`src/rtl/state_dump_unit.sv`:
```
// State-dump engine: freezes the core, then streams every register-file entry
// followed by every data-memory word as tagged valid/ready beats.
module state_dump_unit #(
  parameter int DATA_W    = 32,
  parameter int REG_COUNT = 32,
  parameter int MEM_COUNT = 32,
  parameter int IDX_W     = 5
) (
  input  logic              clk_i,
  input  logic              rst_i,
  input  logic              start_i,
  output logic              busy_o,
  output logic              halt_o,
  output logic              done_o,
  output logic [IDX_W-1:0]  reg_raddr_o,
  input  logic [DATA_W-1:0] reg_rdata_i,
  output logic [IDX_W-1:0]  mem_raddr_o,
  input  logic [DATA_W-1:0] mem_rdata_i,
  output logic              dump_valid_o,
  input  logic              dump_ready_i,
  output logic              dump_sel_o,
  output logic [IDX_W-1:0]  dump_idx_o,
  output logic [DATA_W-1:0] dump_data_o
);

  typedef enum logic [2:0] {S_IDLE, S_WAIT, S_RD, S_SEND, S_DONE} state_t;

  localparam logic [IDX_W-1:0] REG_LAST = IDX_W'(REG_COUNT - 1);
  localparam logic [IDX_W-1:0] MEM_LAST = IDX_W'(MEM_COUNT - 1);

  state_t              r_state;
  logic                r_sel;
  logic [IDX_W-1:0]    r_idx;
  logic                r_busy;
  logic                r_halt;
  logic                r_done;
  logic                r_valid;
  logic                r_dsel;
  logic [IDX_W-1:0]    r_didx;
  logic [DATA_W-1:0]   r_ddata;

  // Read ports follow the cursor directly; the cursor only moves on a handshake,
  // so the addressed data has a full RD cycle to settle.
  assign reg_raddr_o  = r_idx;
  assign mem_raddr_o  = r_idx;
  assign busy_o       = r_busy;
  assign halt_o       = r_halt;
  assign done_o       = r_done;
  assign dump_valid_o = r_valid;
  assign dump_sel_o   = r_dsel;
  assign dump_idx_o   = r_didx;
  assign dump_data_o  = r_ddata;

  always_ff @(posedge clk_i or negedge rst_i) begin
    if (!rst_i) begin
      r_state <= S_IDLE;
      r_sel   <= 1'b0;
      r_idx   <= '0;
      r_busy  <= 1'b0;
      r_halt  <= 1'b0;
      r_done  <= 1'b0;
      r_valid <= 1'b0;
      r_dsel  <= 1'b0;
      r_didx  <= '0;
      r_ddata <= '0;
    end else begin
      r_done <= 1'b0;
      unique case (r_state)
        S_IDLE: begin
          if (start_i) begin
            r_state <= S_WAIT;
            r_sel   <= 1'b0;
            r_idx   <= '0;
            r_busy  <= 1'b1;
            r_halt  <= 1'b1;
          end
        end
        S_WAIT: r_state <= S_RD;
        S_RD: begin
          r_ddata <= r_sel ? mem_rdata_i : reg_rdata_i;
          r_dsel  <= r_sel;
          r_didx  <= r_idx;
          r_valid <= 1'b1;
          r_state <= S_SEND;
        end
        S_SEND: begin
          if (dump_ready_i) begin
            r_valid <= 1'b0;
            r_state <= S_RD;
            if (!r_sel) begin
              if (r_idx == REG_LAST) begin
                r_sel <= 1'b1;
                r_idx <= '0;
              end else begin
                r_idx <= r_idx + 1'b1;
              end
            end else if (r_idx == MEM_LAST) begin
              r_state <= S_DONE;
              r_done  <= 1'b1;
            end else begin
              r_idx <= r_idx + 1'b1;
            end
          end
        end
        S_DONE: begin
          r_state <= S_IDLE;
          r_busy  <= 1'b0;
          r_halt  <= 1'b0;
        end
        default: r_state <= S_IDLE;
      endcase
    end
  end

endmodule
```
`config.mk`:
```
export PLATFORM = ihp-sg13g2
export DESIGN_NAME = state_dump_unit
export DESIGN_NICKNAME = d
export VERILOG_FILES = /design/src/rtl/state_dump_unit.sv
export SDC_FILE = /design/constraint.sdc
export NUM_CORES = 1
export LEC_CHECK = 0
export BUFFER_PORTS_ARGS = -buffer_cell sg13g2_buf_2
export CAP_MARGIN = 0
export CORE_MARGIN = 22
export CORE_UTILIZATION = 44
export DETAILED_ROUTE_END_ITERATION = 8
export GPL_TIMING_DRIVEN = 0
export PLACE_DENSITY = 0.78
export SYNTH_ARGS = -nofsm -noshare
export SYNTH_HDL_FRONTEND = slang
export SYNTH_SLANG_ARGS = --single-unit
```
`constraint.sdc`:
```
create_clock -name clk_i -period 1 [get_ports clk_i]
set_input_delay 0.05 -clock clk_i [delete_from_list [all_inputs] [get_ports clk_i]]
set_output_delay 0.05 -clock clk_i [all_outputs]
set_load 0.05 [all_outputs]
```
==> results of run 1 <==
[power by group through the flow]
stage	registers (uW)	logic, uW	clock network (uW)
2_1_floorplan	5000	1050	0
3_3_place_gp	3890	3150	0
3_5_place_dp	3910	3280	0
4_1_cts	3880	3330	842
5_1_grt	3920	3590	912
6_report	3880	3380	825
[cell families (layout without fill, tap and decap cells)]
logic type	count (synthesis)	count (layout)	share of synthesized area, %
buffers and inverters	30	196	8.10
and+or+nand+nor	95	95	17.7
DFF	50	50	54.9
muxes	6	6	2.48
AOI/OAI and AO/OA	81	81	16.8
[critical path: cells and delay by family, from the launching register on]
family	cells	cell delay, ns
buffers and inverters	1	0.11
and+or+nand+nor	2	0.25
AOI/OAI and AO/OA	2	0.26
DFF	1	0.24
[cells in the mapped netlist]
library cell	instances
nor2b_2	2
nand3_1	2
and2_1	34
inv_2	1
or2_1	4
buf_8	7
o21ai_1	6
mux2_2	1
buf_16	1
inv_1	7
dfrbpq_1	50
nor3_1	2
a21o_1	1
mux2_1	5
nor2_1	40
nand4_1	2
nor2b_1	1
nand2_1	6
buf_2	2
nand2b_1	2
buf_1	12
a21oi_1	68
a22oi_1	6
[state kept, by name (all words and copies together) (netlist names)]
signal / cells
dump_idx_o: 5
r_state: 3
dump_data_o: 32
dump_valid_o: 1
dump_sel_o: 1
halt_o: 1
mem_raddr_o: 5
done_o: 1
r_sel: 1
[routing by layer]
layer	GRT usage, %	routed length [um]	share of wire, %
Metal2	19.4	6570	56
Metal3	11.4	5070	43
Metal4	0	186	1.6
Metal5	0	0	0
[cell type report]
type	count	area [um2]	area share, %
Buffer	22	319	5.24
Multi-Input combinational cell	182	1650	27.2
Timing Repair Buffer	150	1440	23.7
Clock buffer	10	138	2.26
Clock inverter	6	32.7	0.536
Inverter	8	49.0	0.804
Sequential cell	50	2460	40.3
[through the flow]
stage / util [%] / area [um2] / setup WS, ns / hold WS [ns]
2_1_floorplan: - / 4460 / 0.00619 / 0.147
3_3_place_gp: 56.2 / 5540 / -0.00792 / 0.241
3_5_place_dp: 57.8 / 5700 / -0.280 / 0.258
4_1_cts: 60.2 / 5930 / 0.00482 / 0.00300
5_1_grt: 61.8 / 6090 / -0.0334 / 0.00942
6_report: 61.8 / 6090 / 0.0158 / 0.0258
[cells in the final DEF, fill, tap and decap left out]
cell type,synthesis,layout
dlygate4sd3_1,0,1
inv_4,0,1
nand2_1,6,6
nand3_1,2,2
nand4_1,2,2
a21oi_2,0,1
nor3_1,2,2
buf_16,1,2
inv_1,7,13
buf_1,12,26
nor2b_2,2,2
nor2_1,40,40
nand2b_1,2,2
buf_2,2,130
a22oi_1,6,6
o21ai_1,6,6
buf_8,7,10
dfrbpq_2,0,4
a21oi_1,68,67
mux2_1,5,5
a21o_1,1,1
or2_1,4,4
mux2_2,1,1
dfrbpq_1,50,46
and2_1,34,34
nor2b_1,1,1
buf_4,0,13
[path summary, 6_finish.rpt]
kind / start / end / slack [ns]
max: r_state[0] / mem_raddr_o[4] / 0.02
min reg2reg: r_state[2] / r_state[0] / 0.30
max in group asynchronous: rst_i / dump_data_o[17] / 0.36
max reg2reg: r_state[0] / mem_raddr_o[4] / 0.02
min: reg_rdata_i[1] / dump_data_o[1] / 0.03
min in group asynchronous: rst_i / dump_data_o[9] / 0.19
[what timing repair did]
action	4_1_cts	5_1_grt
endpoints found under the hold margin	0	1
pin swaps	0	3
hold buffers	0	1
gates resized for setup	16	16
setup buffers	2	6
endpoints found under the setup margin	36	39
==> impl_metrics.ini, run 1 <==
[placed_design]
place_inst = 403
place_congestion = 0.573
portBuffers = 119
detailedPlacementHpwl_um = 9550

[clock_tree]
cts_tree = built
insertion_delay_ns = 0.23
cts_made_buffers = 9
cts_buffer_depth = 2
clock-sinks = 50
clk_pin_slew_ns = 0.05
ctsRootBufferMaster = buf_4
h-tree-depth = 3

[power]
finalPower_uw = 8080
leakagePower_uw = 0.276
swShare_pct = 36.9
power_switching_uw = 2980
power_density_mw_per_mm2 = 1330
clkPwrFrac_pct = 10.2
power.share.sequential_pct = 48.0
ir_worst_vdd_mv = 11.5
internal-power_uw = 5100
power_frac_comb_pct = 41.8

[timing]
final_hold_viol_count = 0
worst_pin_slew_ns = 0.245
slew_viol_final = 0
fin_crit_sh_pct = 98.4
worst_slew_margin_rel_pct = 90.2
finalCriticalPeriod_ns = 0.984
finClkSkew_ns = 0.00581
rsz0062_at_grt = true
timing.setup.tns_ns = 0
drv_fanout = 0
setup_viol = 0
fmax_mhz = 1020

[global_route]
grtUsageTotal_pct = 7.45
grt_max_degree = 9
grt_pass1_wl_um = 17400
overflow = 0
antenna_found_initial = 0
grt_pass1_vias = 2394

[job]
maxCapViolations = 0

[synth]
syn-num-nets = 330
netlist_area_mm2 = 0.00446
synth_top_area_share_pct = 54.9
synth_top_cell_by_area = dfrbpq_1
synth_seq_cells = 50
syn_inst = 262
yosys_warnings = 1
avgSynthCellArea_um2 = 17.0
ys_types = 23
synth-seq-area-share_pct = 54.9
synth.area.top_cells = dfrbpq_1 (55%), a21oi_1 (14%), and2_1 (6.9%)

[min_path]
worstHoldPathType = in -> reg
hold_depth = 3

[worst_setup_path]
worstSetupEndpointType = flop
start_kind = flop
worst_path_most_repeated_cell = a22oi_1
slowest_stage = dfrbpq_1
crit_chain = nor2b_1 -> a22oi_1 -> buf_1 -> nand2b_1 -> a22oi_1
arrival_ns = 1.09
critPathMaxStageDelay_ns = 0.24
crit_type = reg -> reg
rr_worst_depth = 5
crit_fanout = 6
worst_ep_required_time_ns = 1.11

[detailed_routing]
routed_wl_um = 11800
first_iter_violations = 133
routed_via_density = 5.47
wire_per_inst_um = 27.6
vias = 2340
drc_errors = 0
dr.pass1.iters = 4
ant_nets = 0

[layout]
fin_cells = 428
layout.nets = 491
areaGrowthSynthToFinish_pct = 36.6
n_antenna_cell = 0
final_layout_size_suffix_gt1_share_pct = 38.3
nFillCells = 544

[die]
core_mm2 = 0.00986
n_tap_cell = 0
dieArea_mm2 = 0.0209
die_y_um = 145
initial_core_util_pct = 45.2
io_pins = 120
chipWidth_um = 145
rows = 26

[run_status]
status = finished, final reports clean
Power figures use the tool's default switching activity.
==> inputs of run 2 (changes only) <==
--- a/config.mk
+++ b/config.mk
@@ -12,6 +12,7 @@
 export DETAILED_ROUTE_END_ITERATION = 8
 export GPL_TIMING_DRIVEN = 0
 export PLACE_DENSITY = 0.78
+export SETUP_SLACK_MARGIN = 0.05
 export SYNTH_ARGS = -nofsm -noshare
 export SYNTH_HDL_FRONTEND = slang
 export SYNTH_SLANG_ARGS = --single-unit
==> run 2 against run 1 <==
Effect of this change:
- sequential share of layout area shrank 0.80 points
- cell count up 0.93%
- highest routed layer unchanged
- utilization up 1.3 points
- non-clock buffer count is 4 higher
- critical path type is now in -> reg
- power increased by 0.53%
- global-route usage fell by 0.066 points
- clock power barely moved
==> impl_metrics.ini, run 2 (synthesized netlist as in run 1, its figures left out) <==
[run_status]
status = finished, final reports clean

[die]
core_mm2 = 0.00986
io_pins = 120
initial_core_util_pct = 45.2
dieArea_mm2 = 0.0209
n_tap_cell = 0
chipWidth_um = 145
die_y_um = 145
rows = 26

[timing]
finalCriticalPeriod_ns = 0.961
slew_viol_final = 0
setup_viol = 0
rsz0062_at_grt = true
finalWorstSetupSlack_ns = 0.0385
worst_pin_slew_ns = 0.262
fmax_mhz = 1040
worst_slew_margin_rel_pct = 89.6
finClkSkew_ns = 0.00503
drv_fanout = 0
final_hold_viol_count = 0
fin_crit_sh_pct = 96.1

[detailed_routing]
routed_via_density = 5.38
wire_per_inst_um = 26.5
dr.pass1.iters = 4
dr_wl_metal4_um = 47
first_iter_violations = 143
top_layer_used = Metal4
ant_nets = 0
drc_errors = 0
dr_wl_metal3_um = 4990
wl_metal2_um = 6390
vias = 2323
routed_wl_um = 11400

[placed_design]
placed_area_mm2 = 0.00570
detailedPlacementHpwl_um = 9160
portBuffers = 119
pre_cts_ws_ns = -0.293
place_congestion = 0.552

[global_route]
overflow = 0
grt_pass1_wl_um = 17000
grt_pass1_vias = 2418
grt_max_degree = 9
grtUsageTotal_pct = 7.39
antenna_found_initial = 0

[clock_tree]
h-tree-depth = 3
cts_made_buffers = 9
clk_pin_slew_ns = 0.05
cts_tree = built
insertion_delay_ns = 0.24
cts_buffer_depth = 2
ctsRootBufferMaster = buf_4
clock-sinks = 50

[power]
power_density_mw_per_mm2 = 1300
ir_worst_vdd_mv = 17.8
leakagePower_uw = 0.270
power_switching_uw = 2950
swShare_pct = 36.3
power_frac_comb_pct = 42.1
clkPwrFrac_pct = 10.2
internal-power_uw = 5170
power.share.sequential_pct = 47.7

[layout]
regArea_mm2 = 0.00246
n_antenna_cell = 0
final_area_mm2 = 0.00623
fin_util_pct = 63.1
final_common_cell = buf_2
final_layout_size_suffix_gt1_share_pct = 38.4
nFillCells = 534
largest_register_ffs = 32
multi_input_area_mm2 = 0.00165
areaGrowthSynthToFinish_pct = 39.6
final_cell_mix = buf_2 (125), a21oi_1 (68), dfrbpq_1 (44)
layout.nets = 495

[worst_setup_path]
crit_chain = dlygate4sd3_1 -> buf_2 -> nor2b_1 -> a22oi_1 -> or2_1 -> a22oi_1
worst_path_most_repeated_cell = a22oi_1
crit_type = in -> reg
slowest_stage = dlygate4sd3_1
path_buf_inv = 2
start_kind = input port
worst_ep_required_time_ns = 1.10
cp_top_family = buffers and inverters
worstSetupEndpointType = flop
crit_fanout = 5
critPathMaxStageDelay_ns = 0.34
arrival_ns = 1.07

[min_path]
worstHoldPathType = in -> reg

[job]
maxCapViolations = 0
run 2: layer usage:
layer   up-vias  track usage [%]
Metal5        -                0
Metal2     1057             18.8
Metal3       14             11.6
Metal4        0                0
Metal1     1252                -
run 2: layout make-up:
class,instances,share of cell area (%)
clock buffers,10,2.22
multi-input cells,182,26.5
plain buffers,22,5.33
inverters,8,0.787
repair buffers,154,25.1
clock inverters,6,0.525
flip-flops and latches,50,39.5
run 2: path summary, 6_finish.rpt:
kind | from | end | slack [ns] | cells after the start
min in group asynchronous | rst_i | dump_data_o[26] | 0.16 | 2
hold reg to reg | dump_data_o[20] | dump_data_o[20] | 0.31 | 2
setup reg to reg | r_state[1] | dump_idx_o[1] | 0.04 | 6
hold / removal | dump_ready_i | r_sel | 0.02 | 3
setup / recovery | start_i | mem_raddr_o[2] | 0.04 | 6
max in group asynchronous | rst_i | dump_data_o[10] | 0.47 | 3
run 2: repair_timing:
| action | in CTS | in global routing |
|---|---|---|
| hold endpoints to repair | 1 | 0 |
| setup buffers | 5 | 8 |
| endpoints found under the setup margin | 41 | 43 |
| gates resized for setup | 30 | 14 |
| pin swaps | 0 | 5 |
| hold buffers | 1 | 0 |
run 2: through the flow:
stage                     instances  TNS, ns  total power [uW]  hold WS [ns]
final                           432        0              8120        0.0166
after global routing            432        0              8510        0.0106
after CTS                       424        0              8100       0.00732
after detailed placement        402    -6.38              7170         0.246
after global placement          381  -0.0363              7030         0.241
after floorplan                 262        0              6050         0.147
run 2: power groups by stage:
stage	clock network (uW)	registers, uW	logic [uW]
final	826	3880	3420
after global routing	922	3930	3660
after CTS	850	3880	3370
after detailed placement	0	3900	3270
after global placement	0	3890	3140
after floorplan	0	5000	1050
run 2: worst reg2reg max path, stage delays in order, from the launching register on:
cell and delay (ns):
dfrbpq_2 0.19, nor2b_2 0.11, nor2b_2 0.13, buf_8 0.12
buf_16 0.08, buf_16 0.07, mux2_1 0.15
==> inputs of run 3 (changes only) <==
--- a/config.mk
+++ b/config.mk
@@ -7,11 +7,10 @@
 export LEC_CHECK = 0
 export BUFFER_PORTS_ARGS = -buffer_cell sg13g2_buf_2
 export CAP_MARGIN = 0
-export CORE_MARGIN = 22
 export CORE_UTILIZATION = 44
 export DETAILED_ROUTE_END_ITERATION = 8
 export GPL_TIMING_DRIVEN = 0
-export PLACE_DENSITY = 0.78
+export PLACE_DENSITY = 0.9
 export SETUP_SLACK_MARGIN = 0.05
 export SYNTH_ARGS = -nofsm -noshare
 export SYNTH_HDL_FRONTEND = slang
==> run 3 against run 2 <==
Effect of this change:
- sequential power is essentially flat
- sequential share of layout area shrank 3.1 points
- routed wire length grew 5.8%
- critical path type is now reg -> reg
==> impl_metrics.ini, run 3 (synthesized netlist as in run 1, its figures left out) <==
[worst_setup_path]
worstSetupEndpointType = flop
startpoint = r_state[1]
worst_ep_required_time_ns = 1.11
start_kind = flop
r2r_start = r_state[1]
crit_type = reg -> reg
rr_worst_depth = 6
arrival_ns = 1.08
crit_fanout = 8

[detailed_routing]
wire_per_inst_um = 27.4
first_iter_violations = 237
routed_wl_um = 12100
dr_wl_metal4_um = 354
vias = 2483
ant_nets = 0
wl_metal2_um = 6720
dr_wl_metal3_um = 4990
dr.pass1.iters = 4
drc_errors = 0
routed_via_density = 5.63

[layout]
layout.nets = 504
multi_input_area_mm2 = 0.00183
nFillCells = 460
regArea_mm2 = 0.00246
fin_cells = 441
final_layout_size_suffix_gt1_share_pct = 46.5
largest_register_ffs = 32
n_antenna_cell = 0
final_common_cell = buf_2
final_cell_mix = buf_2 (125), dfrbpq_1 (44), a21oi_1 (39)
areaGrowthSynthToFinish_pct = 51.5

[min_path]
worstHoldPathType = in -> reg
min_from = dump_ready_i
hold_depth = 3

[timing]
fin_crit_sh_pct = 97.1
finClkSkew_ns = 0.00705
setup_viol = 0
timing.setup.tns_ns = 0
final_hold_viol_count = 0
finalCriticalPeriod_ns = 0.971
worst_slew_margin_rel_pct = 90.6
fmax_mhz = 1030
drv_fanout = 0
slew_viol_final = 0
worst_pin_slew_ns = 0.235
rsz0062_at_grt = true

[clock_tree]
clk_pin_slew_ns = 0.05
cts_buffer_depth = 2
insertion_delay_ns = 0.23
h-tree-depth = 3
cts_tree = built
cts_made_buffers = 9
clock-sinks = 50
ctsRootBufferMaster = buf_4

[die]
chipWidth_um = 136
io_pins = 120
rows = 26
n_tap_cell = 0
dieArea_mm2 = 0.0184
core_mm2 = 0.00986
initial_core_util_pct = 45.2
die_y_um = 136

[global_route]
grt_pass1_vias = 2422
grtUsageTotal_pct = 8.12
antenna_found_initial = 0
grt_pass1_wl_um = 16500
overflow = 0
grt_max_degree = 9

[job]
maxCapViolations = 0

[run_status]
status = finished, final reports clean

[power]
ir_worst_vdd_mv = 21.3
power_density_mw_per_mm2 = 1260
leakagePower_uw = 0.258

[placed_design]
place_congestion = 0.522
detailedPlacementHpwl_um = 8830
portBuffers = 119
place_inst = 403
-- run 3: stage by stage --
step                hold WS [ns]  util, %  instance area, um2  total power, uW  setup slack (ns)
floorplan                  0.147        -                4470             6050            0.0551
global placement           0.240     56.2                5540             7000           0.00319
detailed placement         0.246     57.9                5700             7160            -0.290
CTS                       0.0158     61.2                6040             8080            0.0248
global route              0.0146     68.5                6760             8930           -0.0405
finish                    0.0368     68.5                6760             8530            0.0293
-- run 3: metal layers --
layer	part of all wire (%)	GRT usage, %
Metal3	41	12.1
Metal2	56	21.5
Metal5	0.32	0
Metal4	2.9	0
-- run 3: report_power, final --
group          total (uW)  switching (uW)  internal [uW]
registers            3900             284           3610
logic                3820            2420           1400
clock network         814             452            361
-- run 3: cell type report --
cell class	count	area share, %
Sequential cell	50	36.4
Timing Repair Buffer	166	28.8
Multi-Input combinational cell	182	27.1
Buffer	19	4.40
Clock buffer	10	2.04
Inverter	8	0.725
Clock inverter	6	0.483
-- run 3: critical path, cell delays in order (launching register included) --
cell,delay (ns)
dfrbpq_2,0.19
nor2b_2,0.10
nor2b_2,0.12
buf_8,0.12
buf_16,0.08
buf_16,0.07
mux2_1,0.16
-- run 3: worst paths after layout --
check | endpoint | slack [ns]
setup / recovery | dump_idx_o[0] | 0.03
hold / removal | r_sel | 0.04
setup reg to reg | dump_idx_o[0] | 0.03
hold reg to reg | r_state[0] | 0.29
max in group asynchronous | dump_data_o[17] | 0.32
min in group asynchronous | dump_data_o[30] | 0.26
-- run 3: timing repair --
action                                 4_1_cts  5_1_grt
pin swaps                                    0        5
setup buffers                                3       21
hold buffers                                 1        0
endpoints found under the hold margin        1        0
gates cloned                                 0        0
gates resized for setup                     28       73
setup endpoints to repair                   39       41
